### src/rtl/acc_rr_mem_arbiter.sv
// Round-robin arbiter: NUM_CLIENTS accelerator cores onto one shared data-memory port.
// Optional `ARB_TIMEOUT_EN adds arb_timeout_err and a wait-state watchdog.
module acc_rr_mem_arbiter #(
  parameter int NUM_CLIENTS           = 8,
  parameter int ADDR_SIZE             = 32,
  parameter int WRITE_DATA_SIZE       = 32,
  parameter int READ_DATA_SIZE        = 512,
  parameter int HAVE_UPSTREAM_ARBITER = 1,
  parameter int MEM_LATENCY           = 1,
  parameter int TIMEOUT_CYCLES        = 256
) (
  input  logic                                 clk,
  input  logic                                 rst_n,
  input  logic [NUM_CLIENTS-1:0]               client_read_en,
  input  logic [NUM_CLIENTS*ADDR_SIZE-1:0]     client_read_addr,
  input  logic [NUM_CLIENTS-1:0]               client_write_en,
  input  logic [NUM_CLIENTS*ADDR_SIZE-1:0]     client_write_addr,
  input  logic [NUM_CLIENTS*WRITE_DATA_SIZE-1:0] client_write_data,
  output logic [READ_DATA_SIZE-1:0]            client_read_data,
  output logic [NUM_CLIENTS-1:0]               client_read_valid,
  output logic [NUM_CLIENTS-1:0]               client_write_done,
  output logic                                 mem_read_en,
  output logic [ADDR_SIZE-1:0]                 mem_read_addr,
  input  logic [READ_DATA_SIZE-1:0]            mem_read_data,
  output logic                                 mem_write_en,
  output logic [ADDR_SIZE-1:0]                 mem_write_addr,
  output logic [WRITE_DATA_SIZE-1:0]           mem_write_data,
  input  logic                                 upstream_read_valid,
  input  logic                                 upstream_write_done
`ifdef ARB_TIMEOUT_EN
  ,
  output logic                                 arb_timeout_err
`endif
);

  localparam int IW = (NUM_CLIENTS > 1) ? $clog2(NUM_CLIENTS) : 1;

  localparam logic [1:0] S_IDLE       = 2'd0;
  localparam logic [1:0] S_WRITE_WAIT = 2'd1;
  localparam logic [1:0] S_READ_WAIT  = 2'd2;
  localparam logic [1:0] S_RESP       = 2'd3;

  logic [1:0]                 r_state;
  logic [IW-1:0]              r_rr_ptr;
  logic [IW-1:0]              r_gnt;
  logic [ADDR_SIZE-1:0]       r_addr;
  logic [WRITE_DATA_SIZE-1:0] r_wdata;
  logic [3:0]                 r_lat;
  logic [NUM_CLIENTS-1:0]     w_elig;
  logic [IW-1:0]              w_gnt;
  logic                       w_found;
  logic                       w_wait;
  logic                       w_done;
  logic                       w_timeout;
  logic                       w_finish;

  assign w_elig = client_write_en | client_read_en;
  assign w_wait = (r_state == S_WRITE_WAIT) || (r_state == S_READ_WAIT);

  // First eligible client after the last winner; the last winner itself is checked last.
  always_comb begin
    int unsigned idx;
    idx     = 0;
    w_found = 1'b0;
    w_gnt   = '0;
    for (int unsigned k = 1; k <= NUM_CLIENTS; k++) begin
      idx = (32'(r_rr_ptr) + k) % NUM_CLIENTS;
      if (!w_found && w_elig[idx]) begin
        w_found = 1'b1;
        w_gnt   = IW'(idx);
      end
    end
  end

  always_comb begin
    w_done = 1'b0;
    if (HAVE_UPSTREAM_ARBITER != 0) begin
      if (r_state == S_WRITE_WAIT)     w_done = upstream_write_done;
      else if (r_state == S_READ_WAIT) w_done = upstream_read_valid;
    end else begin
      w_done = w_wait && (r_lat == 4'(MEM_LATENCY - 1));
    end
  end

`ifdef ARB_TIMEOUT_EN
  localparam int TW = $clog2(TIMEOUT_CYCLES + 1);
  logic [TW-1:0] r_wait_cnt;

  assign w_timeout = w_wait && !w_done && (r_wait_cnt == TW'(TIMEOUT_CYCLES - 1));

  always_ff @(posedge clk or negedge rst_n) begin
    if (!rst_n) begin
      r_wait_cnt      <= '0;
      arb_timeout_err <= 1'b0;
    end else begin
      arb_timeout_err <= w_timeout;
      if (w_wait && !w_done && !w_timeout) r_wait_cnt <= r_wait_cnt + 1'b1;
      else                                 r_wait_cnt <= '0;
    end
  end
`else
  assign w_timeout = 1'b0;
`endif

  assign w_finish = w_done | w_timeout;

  always_ff @(posedge clk or negedge rst_n) begin
    if (!rst_n) begin
      r_state           <= S_IDLE;
      r_rr_ptr          <= IW'(NUM_CLIENTS - 1);
      r_gnt             <= '0;
      r_addr            <= '0;
      r_wdata           <= '0;
      r_lat             <= '0;
      client_read_data  <= '0;
      client_read_valid <= '0;
      client_write_done <= '0;
    end else begin
      client_read_valid <= '0;
      client_write_done <= '0;
      case (r_state)
        S_IDLE: begin
          if (w_found) begin
            r_gnt    <= w_gnt;
            r_rr_ptr <= w_gnt;
            r_lat    <= '0;
            if (client_write_en[w_gnt]) begin
              r_state <= S_WRITE_WAIT;
              r_addr  <= client_write_addr[w_gnt*ADDR_SIZE +: ADDR_SIZE];
              r_wdata <= client_write_data[w_gnt*WRITE_DATA_SIZE +: WRITE_DATA_SIZE];
            end else begin
              r_state <= S_READ_WAIT;
              r_addr  <= client_read_addr[w_gnt*ADDR_SIZE +: ADDR_SIZE];
            end
          end
        end
        S_WRITE_WAIT, S_READ_WAIT: begin
          if (w_finish) begin
            r_state <= S_RESP;
            r_lat   <= '0;
            if (r_state == S_WRITE_WAIT) begin
              client_write_done[r_gnt] <= 1'b1;
            end else begin
              client_read_valid[r_gnt] <= 1'b1;
              // a watchdog abort still releases the client but keeps the old data
              if (w_done) client_read_data <= mem_read_data;
            end
          end else begin
            r_lat <= r_lat + 4'd1;
          end
        end
        default: r_state <= S_IDLE;
      endcase
    end
  end

  assign mem_write_en   = (r_state == S_WRITE_WAIT);
  assign mem_read_en    = (r_state == S_READ_WAIT);
  assign mem_write_addr = r_addr;
  assign mem_read_addr  = r_addr;
  assign mem_write_data = r_wdata;

endmodule

### config.mk
export PLATFORM = ihp-sg13g2
export DESIGN_NAME = acc_rr_mem_arbiter
export DESIGN_NICKNAME = d
export VERILOG_FILES = /design/src/rtl/acc_rr_mem_arbiter.sv
export SDC_FILE = /design/constraint.sdc
export NUM_CORES = 1
export LEC_CHECK = 0
export BUFFER_PORTS_ARGS = -buffer_cell sg13g2_buf_2
export CORE_AREA = 17 17 646 649
export DETAILED_ROUTE_END_ITERATION = 12
export DIE_AREA = 0 0 663 666
export HOLD_SLACK_MARGIN = 0.1
export PLACE_DENSITY = 0.3
export SLEW_MARGIN = 30
export SYNTH_ARGS = -nofsm -noshare
export SYNTH_HDL_FRONTEND = slang
export SYNTH_SLANG_ARGS = --single-unit
### constraint.sdc
create_clock -name clk -period 2.3 [get_ports clk]
set_clock_uncertainty 0.05 [all_clocks]
set_input_delay 0.23 -clock clk [delete_from_list [all_inputs] [get_ports clk]]
set_output_delay 0.23 -clock clk [all_outputs]
set_load 0.01 [all_outputs]
# Word level (Yosys, flattened, before mapping)
# Index checks and enable logic that the tools add are counted.
# totals
register_bits,600
input_bits,1300
output_inout_bits,626
wordCells,106
# op_classes
addsub,8
order_cmp,11
eq_ne,4
shift,3
muxes,49
bitwise_logic,2
n_reduce_logical,21
# op_table
op,count
$shiftx A256 B9 Y32,3
$mux W8,6
$lt A3 B4 Y1 const B,10
$mux W32,1
$bmux W1 S3,9
$mux W3,8
$mux W1,20
$add A3 B3 Y3 const B,4
$logic_and A1 B1 Y1,8
$or A8 B8 Y8,1
$logic_not A1 Y1,7
$add A3 B1 Y3 const B,2
$add A3 B2 Y3 const B,2
$mux W2,3
$reduce_and A3 Y1,2
$ne A2 B2 Y1 const B,2
$pmux W2 S2,1
$reduce_and A2 Y1,2
$demux W1 S3,1
$ge A3 B1 Y1 const B,1
$eq A2 B1 Y1 const B,1
$eq A2 B2 Y1 const B,1
$logic_not A2 Y1,1
$reduce_or A2 Y1,1
$not A1 Y1,1

# Logic depth before layout (Yosys ltp)
# Gate-level depths: netlist of the first run.
# depth
ltp_word,30
ltp_mapped,20

# Worst setup path before layout of the first run
# Ideal clock, no wire load.
# synth_path
path_type,input -> register
start,input port client_write_en[5]
end,"register r_wdata[10], in the netlist mem_write_data[10]"
setup_time_ps,122
t_arrival_ps,2350
required_ps,2128
setup_slack_ps,-222
stages,19
path_buffers,8
path_cell_list,or2_1 buf_2 mux4_1 mux2_1 buf_8 or4_1 buf_4 a21o_1 and4_1 a221oi_1 buf_2 mux2_1 buf_8 or2_2 buf_8 a21oi_2 buf_8 buf_16 mux2_1
# synth_via
elab_chain_len,28
# synth_rtl
item,line_no,rtl
"start, declared",16,"input logic [NUM_CLIENTS-1:0] client_write_en,"
branches (longest 28 deep; another with $or A8 B8 Y8),n/a,
"end signal, assigned",130,r_wdata <= client_write_data[w_gnt*WRITE_DATA_SIZE +: WRITE_DATA_SIZE];
"end, declared",47,logic [WRITE_DATA_SIZE-1:0] r_wdata;
# Several ways; the timed one is not identified. The select of a mux whose other input is x is not followed.
# A chain may end at the register's enable or synchronous reset.

# Worst setup path after layout of the first run
# layout_path
start,register r_rr_ptr[0]
end,"register r_addr[12], in the netlist mem_read_addr[12]"
# layout_via
elab_chain_len,28
# layout_rtl
item,line_no,rtl
"start, declared",44,logic [IW-1:0] r_rr_ptr;
"start signal, assigned",110,r_rr_ptr <= IW'(NUM_CLIENTS - 1);
"start signal, assigned",125,r_rr_ptr <= w_gnt;
branches (longest 28 deep; another with $add A3 B1 Y3),n/a,
"end signal, assigned",129,r_addr <= client_write_addr[w_gnt*ADDR_SIZE +: ADDR_SIZE];
"end signal, assigned",133,r_addr <= client_read_addr[w_gnt*ADDR_SIZE +: ADDR_SIZE];
"end, declared",46,logic [ADDR_SIZE-1:0] r_addr;
# Several ways; the timed one is not identified. The select of a mux whose other input is x is not followed.

==> results of run 1 <==
-- tightest hold or removal path: cells and delay by family --
| kind | cells | cell delay [ps] |
|---|---|---|
| buf+inv | 1 | 50 |
| mux | 3 | 320 |
-- cells in the final DEF (no fill, tap or decap), types with 14 or more instances in the layout --
cell type      count
nor2_1            39
mux4_1           205
mux2_1           612
a221oi_1          43
dfrbpq_1         598
a21oi_1           29
buf_1            270
buf_2           2023
nand3_1           41
buf_8             88
buf_4             40
inv_1             38
nor2_2            20
nand2_1           23
buf_16           143
a21oi_2           14
dlygate4sd3_1    692
-- cells by family after synthesis --
family          Yosys count
xor+xnor                  2
mux                     826
buf+inv                 245
simple gates            181
flops                   600
compound gates          105
-- sequential cells by signal, indices dropped and copies added (netlist names) --
name               flops
client_read_data     512
mem_read_addr         32
mem_write_data        32
client_read_valid      8
client_write_done      8
r_gnt                  3
r_rr_ptr               3
r_state                2
-- power by group through the flow --
stage | logic (mW) | clock network, mW | registers (mW)
finish | 36.4 | 9.80 | 23.5
floorplan | 17.7 | 0 | 23.7
global route | 38.6 | 10.3 | 24.0
global placement | 33.3 | 0 | 23.7
detailed placement | 33.0 | 0 | 23.7
CTS | 36.3 | 9.93 | 23.6
-- timing repair --
action,CTS,global route
hold buffers,688,4
hold endpoints to repair,551,2
resized for setup,134,42
setup buffers,25,13
setup endpoints to repair,66,71
pin swaps,44,29
-- how the worst min path moves through the flow --
| stage | cells after the start | slack (ps) | startpoint | end |
|---|---|---|---|---|
| after floorplan | 2 | 220 | r_gnt[0] | client_write_done[3] |
| after global placement | 1 | 260 | client_read_data[315] | client_read_data[315] |
| after detailed placement | 1 | 260 | client_read_data[23] | client_read_data[23] |
| after CTS | 4 | 100 | client_write_addr[168] | mem_read_addr[8] |
| after global routing | 4 | 100 | client_write_addr[204] | mem_read_addr[12] |
| final | 4 | 260 | client_write_data[192] | mem_write_data[0] |
-- per-layer routing --
metal | GRT usage [%] | vias up
Metal1 | - | 14194
Metal2 | 19.4 | 14630
Metal3 | 14.5 | 400
Metal4 | 0.136 | 30
Metal5 | 0.0461 | -
-- stage by stage --
stage	total power, mW	hold WS [ps]	setup WS, ps	area (um^2)
6_report	69.8	256	-306	92500
5_1_grt	73.0	104	-517	92400
4_1_cts	69.9	100	-359	91900
3_5_place_dp	56.7	259	-842	74900
3_3_place_gp	57.0	257	-597	74800
2_1_floorplan	41.4	223	-190	53700
-- cell type report --
cell class | instances | area (um^2) | area share [%]
Antenna cell | 7 | 38.1 | 0.0412
Clock buffer | 99 | 4470 | 4.83
Inverter | 40 | 236 | 0.255
Multi-Input combinational cell | 1114 | 22000 | 23.8
Sequential cell | 600 | 29400 | 31.8
Timing Repair Buffer | 3157 | 36300 | 39.2
==> impl_metrics.yaml, run 1 <==
run_status:
  status: "complete, but fails checks"
  violations: "max-fanout violations, negative setup slack"
critical_path:
  crit_path_start: "r_rr_ptr[0]"
  r2r_start: "r_rr_ptr[0]"
  path_class: "register to register"
  cp.depth: 18
  worstRegToRegCells: 18
  ff2ff_setup_slack_ps: -310
  crit_path_frequent_cell: "buf_16"
  path_cells: "buf_8, inv_8, mux4_1, nand2_1, a221oi_1, nand4_1, and2_1, a221oi_1, buf_2, buf_8, buf_16, buf_16, buf_8, buf_16, buf_16, mux4_1, nand3_1, a221oi_1"
  start_kind: "register"
  r2r_end: "mem_read_addr[12]"
  cp-end-kind: "register"
  required_ps: 2480
  worstPathMaxFanout: 8
  arrival_ps: 2790
  crit_family: "buffers and inverters"
  slowest_stage: "mux4_1"
  crit_path_end: "mem_read_addr[12]"
  cpPeakStageDelay_ps: 260
  worst-path-buf-inv: 9
routing:
  drtIter0Drc: 1496
  postRouteAntennaNets: 0
  routed-wl-metal4_um: 3600
  vias: 29254
  firstDrtPassIters: 5
  viasPerCell: 5.83
  wl_metal2_um: 154000
  wl_per_cell_um: 59.8
  wl_metal3_um: 141000
  drc_errors: 0
  totalWireLength_um: 300000
  top_layer: "Metal5"
yosys:
  synth_mux_area_share_pct: 35.5
  synth_xor_area_share_pct: 0.0541
  synth_nets: 3259
  synth.most_common_cell: "mux2_1"
  synth_compound_area_share_pct: 2.26
  synth_comb_area_leader: "multiplexers"
  synth_largest_area_cell: "dfrbpq_1"
  syn_area_um2: 53700
  synth.distinct_cells: 37
  synth_seq_cells: 600
  synth_ff_type: "dfrbpq_1"
  yosysTopAreaCellShare_pct: 54.7
  syn-instance-count: 1959
  yosys-top-cells-area: "dfrbpq_1, mux2_1, mux4_1, buf_1, a221oi_1"
  ys_warn_count: 1
  seq_area_frac_synth_pct: 54.7
  syn_area_per_cell_um2: 27.4
  synthSimpleGateAreaFrac_pct: 2.95
  synthTopCellsByCount: "mux2_1, dfrbpq_1, mux4_1, buf_1, nor2_1"
timing:
  worst_slack_ps: -306
  worst_slew_pin_slew_ps: 514
  drv_fanout: 2
  rsz0062_at_grt: "yes"
  hold_violations: 0
  tns_ps: -16540
  min_period_ps: 2610
  finalSetupViolations: 66
  slew_viol_final: 0
  timing.fmax_mhz: 384
  final.period_utilization_pct: 113
  relSlewSlack_pct: 79.5
clocking:
  numCtsBuffers: 93
  clockBufferDepth: 3
  clk_latency_ps: 360
  clkSlewWorstSetupHoldPaths_ps: 30
  clock-root-buffer: "buf_16"
  cts.sinks: 600
  htree_levels: 4
  cts_tree: "done"
finish:
  n_fill_cell: 27103
  syn2layout_area_growth_pct: 72.2
  final_util_pct: 23.5
  fin_cells: 5017
  drive_gt1_share_pct: 46.8
  nNetsFinal: 6306
floorplanning:
  dieHeight_um: 666
  core_area_um2: 394000
  n_tap_cell: 0
  row_count: 166
  die_width_um: 663
  start_util_pct: 13.6
  ios: 1926
  dieArea_um2: 442000
pwr:
  power_frac_seq_pct: 33.7
  p_clk_share_pct: 14.0
  intPower_mw: 48.9
  combPwrFrac_pct: 52.2
  max-vdd-ir-drop_mv: 12.4
  switching_share_pct: 29.9
  p_leak_nw: 19700
  p_per_area_nw_per_um2: 754
  switching_power_mw: 20.8
placed_design:
  placed_cells: 4189
  dp_hpwl_um: 265000
  gp_congestion: 0.677
  io_buffers: 1925
grt:
  antenna_found_initial: 31
  grt_first_pass_wirelength_um: 382000
  first_global_vias: 33447
  grt_max_degree: 17
  track_usage_pct: 8.41
  overflow: 0
job:
  cap_violations: 0
worst_hold_path:
  hold_class: "input port to register"
(Power assumes the default switching activity.)
==> run 2, diff against run 1 <==
--- a/config.mk
+++ b/config.mk
@@ -6,9 +6,9 @@
 export NUM_CORES = 1
 export LEC_CHECK = 0
 export BUFFER_PORTS_ARGS = -buffer_cell sg13g2_buf_2
-export CORE_AREA = 17 17 646 649
+export CORE_AREA = 20 20 630 633
 export DETAILED_ROUTE_END_ITERATION = 12
-export DIE_AREA = 0 0 663 666
+export DIE_AREA = 0 0 650 653
 export HOLD_SLACK_MARGIN = 0.1
 export PLACE_DENSITY = 0.3
 export SLEW_MARGIN = 30
==> run 2 against run 1 <==
- the flow still finishes with violations (max-fanout violations, negative setup slack)
- critical path depth stayed put
- utilization is 1.5 points higher
- final cell count is 1.0% higher
- routed wire length is 2.7% higher
- non-clock buffer count is 52 higher
- total power is 1.7% lower
- flip-flop and latch count stayed put
- design area hardly changed
- clock power is 0.8% lower
- sequential share of layout area hardly changed
- largest power group unchanged
==> impl_metrics.yaml, run 2 (synthesis results as in run 1) <==
pwr:
  switching_power_mw: 20.6
  switching_share_pct: 30.0
  p_clk_share_pct: 14.2
  power_mw: 68.5
  intPower_mw: 48.0
  power_frac_seq_pct: 34.0
  p_per_area_nw_per_um2: 741
  combPwrFrac_pct: 51.8
  max-vdd-ir-drop_mv: 18.4
  p_leak_nw: 18200
timing:
  finalSetupViolations: 66
  timing.fmax_mhz: 371
  holdWs_ps: 212
  rsz0062_at_grt: "yes"
  min_period_ps: 2700
  final.period_utilization_pct: 117
  worst_slack_ps: -397
  slew_viol_final: 0
  worst_slew_pin_slew_ps: 318
  relSlewSlack_pct: 87.3
  tns_ps: -21870
  drv_fanout: 1
  hold_violations: 0
grt:
  grt_max_degree: 17
  grt_first_pass_wirelength_um: 389000
  antenna_found_initial: 25
  first_global_vias: 32586
  track_usage_pct: 8.96
  overflow: 0
floorplanning:
  row_count: 161
  ios: 1926
  dieHeight_um: 653
  n_tap_cell: 0
  core_area_um2: 371000
  die_width_um: 650
  dieArea_um2: 424000
  start_util_pct: 14.5
finish:
  final_common_cell: "buf_2"
  final_util_pct: 24.9
  drive_gt1_share_pct: 45.1
  final_cell_mix: "buf_2, dlygate4sd3_1, mux2_1"
  n_fill_cell: 25259
  largest_register_ffs: 512
  fin_cells: 5067
  syn2layout_area_growth_pct: 72.1
  regMostFlops: "client_read_data"
  nNetsFinal: 6357
placed_design:
  dp_hpwl_um: 271000
  placed_cells: 4178
  gp_congestion: 0.706
  io_buffers: 1925
critical_path:
  crit_path_start: "r_rr_ptr[0]"
  start_kind: "register"
  slowest_stage: "or4_1"
  cp-end-kind: "register"
  path_cells: "buf_8, inv_4, mux4_1, buf_2, mux2_2, or4_1, buf_1, buf_1, a221oi_1, a21o_1, nor4_2, buf_2, mux2_1, or2_2, a21oi_2, buf_8, buf_1, mux2_1"
  worstPathMaxFanout: 7
  r2r_start: "r_rr_ptr[0]"
  path_class: "register to register"
  cpPeakStageDelay_ps: 280
  worst-path-buf-inv: 8
  required_ps: 2500
  crit_family: "multiplexers"
  crit_path_frequent_cell: "buf_1"
  arrival_ps: 2900
routing:
  wl_per_cell_um: 60.9
  postRouteAntennaNets: 0
  drtIter0Drc: 1416
  drc_errors: 0
  firstDrtPassIters: 4
  vias: 29329
  viasPerCell: 5.79
  totalWireLength_um: 308000
clocking:
  clockBufferDepth: 3
  htree_levels: 4
  clk_latency_ps: 370
  cts.sinks: 600
  numCtsBuffers: 92
  cts_tree: "done"
  clkSlewWorstSetupHoldPaths_ps: 30
  clock-root-buffer: "buf_16"
worst_hold_path:
  hold_path_startpoint: "client_write_addr[168]"
  hold_class: "input port to register"
run_status:
  status: "complete, but fails checks"
  violations: "max-fanout violations, negative setup slack"
job:
  cap_violations: 0
run 2: area by class of cell:
class,instances,area [um^2],share of cell area [%]
clock buffer,97,4400,4.76
sequential,600,29400,31.8
multi-input combinational,1114,22000,23.8
inverter,40,229,0.247
timing repair buffer,3209,36400,39.3
antenna,7,38.1,0.0412
run 2: what timing repair did:
item	CTS	global route
hold endpoints to repair	573	6
pin swaps	18	31
gates resized for setup	54	35
hold buffers	735	7
setup buffers	16	27
endpoints found under the setup margin	68	69
run 2: final timing paths:
check / slack (ps) / to / cells after the start
worst max-delay path: -400 / mem_write_data[20] / 18
worst min-delay path: 210 / mem_read_addr[8] / 4
worst max register to register: -400 / mem_write_data[20] / 18
max in group asynchronous: 1250 / client_read_data[168] / 4
min in group asynchronous: 360 / client_read_data[211] / 2
worst min register to register: 260 / r_state[0] / 1
run 2: power by group through the flow:
stage / Sequential (mW) / Combinational (mW) / Clock (mW)
final: 23.3 / 35.5 / 9.72
after detailed placement: 23.5 / 33.7 / 0
after global placement: 23.4 / 33.9 / 0
after global routing: 23.8 / 37.6 / 10.3
after CTS: 23.4 / 35.5 / 9.89
after floorplan: 23.7 / 17.7 / 0
run 2: worst min-delay path, stage by stage:
cell      delay (ps)
buf_2             60
mux4_1           190
nand3_1           50
a221oi_1          60
run 2: per-layer routing:
layer / routed length [um] / vias up / track usage, % / part of all wire (%)
Metal3: 130000 / 416 / 13.8 / 42
Metal1: - / 14275 / - / -
Metal2: 174000 / 14636 / 22.8 / 56
Metal5: 47 / - / 0 / 0.015
Metal4: 4410 / 2 / 0.201 / 1.4
run 2: metrics by stage:
step	cell area [um^2]	setup slack (ps)
final	92500	-397
after global routing	92400	-648
after CTS	91900	-477
after detailed placement	74900	-790
after global placement	74900	-608
after floorplan	53700	-190
==> run 3, diff against run 2 <==
--- a/config.mk
+++ b/config.mk
@@ -6,9 +6,9 @@
 export NUM_CORES = 1
 export LEC_CHECK = 0
 export BUFFER_PORTS_ARGS = -buffer_cell sg13g2_buf_2
-export CORE_AREA = 20 20 630 633
+export CORE_AREA = 20 20 631 634
 export DETAILED_ROUTE_END_ITERATION = 12
-export DIE_AREA = 0 0 650 653
+export DIE_AREA = 0 0 651 654
 export HOLD_SLACK_MARGIN = 0.1
 export PLACE_DENSITY = 0.3
 export SLEW_MARGIN = 30
==> constraint.sdc (replaced) <==
create_clock -name clk -period 3.4 [get_ports clk]
set_clock_uncertainty 0.05 [all_clocks]
set_input_delay 0.34 -clock clk [delete_from_list [all_inputs] [get_ports clk]]
set_output_delay 0.34 -clock clk [all_outputs]
set_load 0.01 [all_outputs]
==> run 3 against run 2 <==
- the flow finishes with violations (max-fanout violations)
- count of clock-buffer cells in the layout unchanged
- final cell count down 8.1%
- register-to-register slack better by 690 ps
- maximum frequency down 13%
- non-clock buffer count down 407
- clock power down 32%
- combinational power down 42%
- critical path type unchanged
- critical endpoint is now mem_read_addr[24]
- highest routed layer is now Metal4
==> impl_metrics.yaml, run 3 (synthesis results as in run 1) <==
routing:
  drtIter0Drc: 1437
  vias: 27743
  wl_metal3_um: 135000
  wl_metal2_um: 170000
  drc_errors: 0
  postRouteAntennaNets: 0
  totalWireLength_um: 309000
  viasPerCell: 5.95
  wl_per_cell_um: 66.2
  firstDrtPassIters: 4
  routed-wl-metal4_um: 3070
finish:
  nNetsFinal: 5950
  largest_register_ffs: 512
  final_common_cell: "buf_2"
  drive_gt1_share_pct: 45.2
  final_cell_mix: "buf_2, mux2_1, dfrbpq_1"
  multiInputGateArea_um2: 21900
  final-seq-area_um2: 29400
  regMostFlops: "client_read_data"
  n_fill_cell: 25778
  syn2layout_area_growth_pct: 57.9
floorplanning:
  n_tap_cell: 0
  core_area_um2: 372000
  start_util_pct: 14.5
  dieArea_um2: 426000
  ios: 1926
  row_count: 161
  dieHeight_um: 654
  die_width_um: 651
clocking:
  cts_tree: "done"
  clkSlewWorstSetupHoldPaths_ps: 30
  clock-root-buffer: "buf_16"
  cts.sinks: 600
  numCtsBuffers: 92
  clk_latency_ps: 380
  htree_levels: 4
  clockBufferDepth: 3
run_status:
  violations: "max-fanout violations"
  status: "complete, but fails checks"
timing:
  finalSetupViolations: 0
  tns_ps: 0
  relSlewSlack_pct: 83.8
  holdWs_ps: 262
  worst_slew_pin_slew_ps: 405
  final.period_utilization_pct: 91.3
  slew_viol_final: 0
  drv_fanout: 1
  hold_violations: 0
  timing.fmax_mhz: 322
  rsz0062_at_grt: "no"
  min_period_ps: 3100
grt:
  top_usage_layer: "Metal2"
  grt_util_metal2_pct: 22.2
  track_usage_pct: 8.92
  grt_use_metal4_pct: 0.0759
  use_metal3_pct: 14.2
  first_global_vias: 31213
  overflow: 0
  grt_max_degree: 17
  grt_first_pass_wirelength_um: 384000
  antenna_found_initial: 23
pwr:
  intPower_mw: 29.6
  switching_power_mw: 13.5
  max-vdd-ir-drop_mv: 10.2
  switching_share_pct: 31.2
  p_leak_nw: 18600
  p_clk_share_pct: 15.3
  p_per_area_nw_per_um2: 509
  power_frac_seq_pct: 37.1
  combPwrFrac_pct: 47.7
critical_path:
  slowest_stage: "buf_1"
  cp-end-kind: "register"
  start_kind: "register"
  path_cells: "buf_2, buf_1, mux4_1, mux2_1, or4_1, nand2_2, a221oi_1, nor2_2, buf_8, buf_2, buf_1, mux4_1, mux2_1, nor2_1, a221oi_1"
  worst-path-buf-inv: 5
  worstPathMaxFanout: 8
  path_class: "register to register"
  arrival_ps: 3280
  crit_family: "buffers and inverters"
  cpPeakStageDelay_ps: 320
  required_ps: 3570
placed_design:
  dp_hpwl_um: 274000
  gp_congestion: 0.700
  io_buffers: 1925
worst_hold_path:
  hold_class: "register to register"
job:
  cap_violations: 0
run 3: changes by cell type in the layout (fill, tap and decap cells not counted), sizes merged:
cell	delta
dlygate4sd3	-224
buf	-183
antennanp	-1
run 3: through the flow:
step / area [um^2] / utilization, % / cells / total power, mW / setup slack (ps)
6_report: 84800 / 22.8 / 4659 / 43.1 / 297
3_5_place_dp: 71900 / 19.3 / 4037 / 36.5 / -9.19
2_1_floorplan: 53700 / - / 1959 / 28.0 / 768
5_1_grt: 84800 / 22.8 / 4654 / 45.2 / 19.9
3_3_place_gp: 71900 / 19.3 / 4037 / 36.6 / 19.2
4_1_cts: 84700 / 22.8 / 4647 / 43.6 / 65.0
run 3: final timing paths:
kind	startpoint	endpoint	slack [ps]	cells after the start
max in group asynchronous	rst_n	client_read_data[49]	2030	5
worst max-delay path	r_rr_ptr[1]	mem_read_addr[24]	300	15
worst min-delay path	client_read_data[134]	client_read_data[134]	260	1
worst max register to register	r_rr_ptr[1]	mem_read_addr[24]	300	15
min in group asynchronous	rst_n	client_read_data[471]	360	2
worst min register to register	client_read_data[134]	client_read_data[134]	260	1
run 3: what timing repair did:
| action | CTS | global route |
|---|---|---|
| gates resized for setup | 0 | 5 |
| hold buffers | 513 | 5 |
| setup buffers | 0 | 1 |
| hold endpoints to repair | 514 | 2 |
| endpoints found under the setup margin | 0 | 53 |
run 3: metal layers:
layer   part of all wire, %  up-vias
Metal1                    -    13452
Metal2                   55    13936
Metal3                   44      355
Metal4                  1.0        0
Metal5                    0        -
run 3: cell type report:
cell class	instances	share of cell area, %
Timing Repair Buffer	2802	34.0
Antenna cell	6	0.0385
Clock buffer	97	5.19
Inverter	40	0.270
Multi-Input combinational cell	1114	25.8
Sequential cell	600	34.7
run 3: power groups by stage:
stage	registers [mW]	logic (mW)	clock network [mW]
floorplan	16.1	12.0	0
global placement	16.1	20.6	0
detailed placement	16.1	20.4	0
CTS	16.1	20.9	6.67
global route	16.3	21.9	6.97
finish	16.0	20.6	6.59
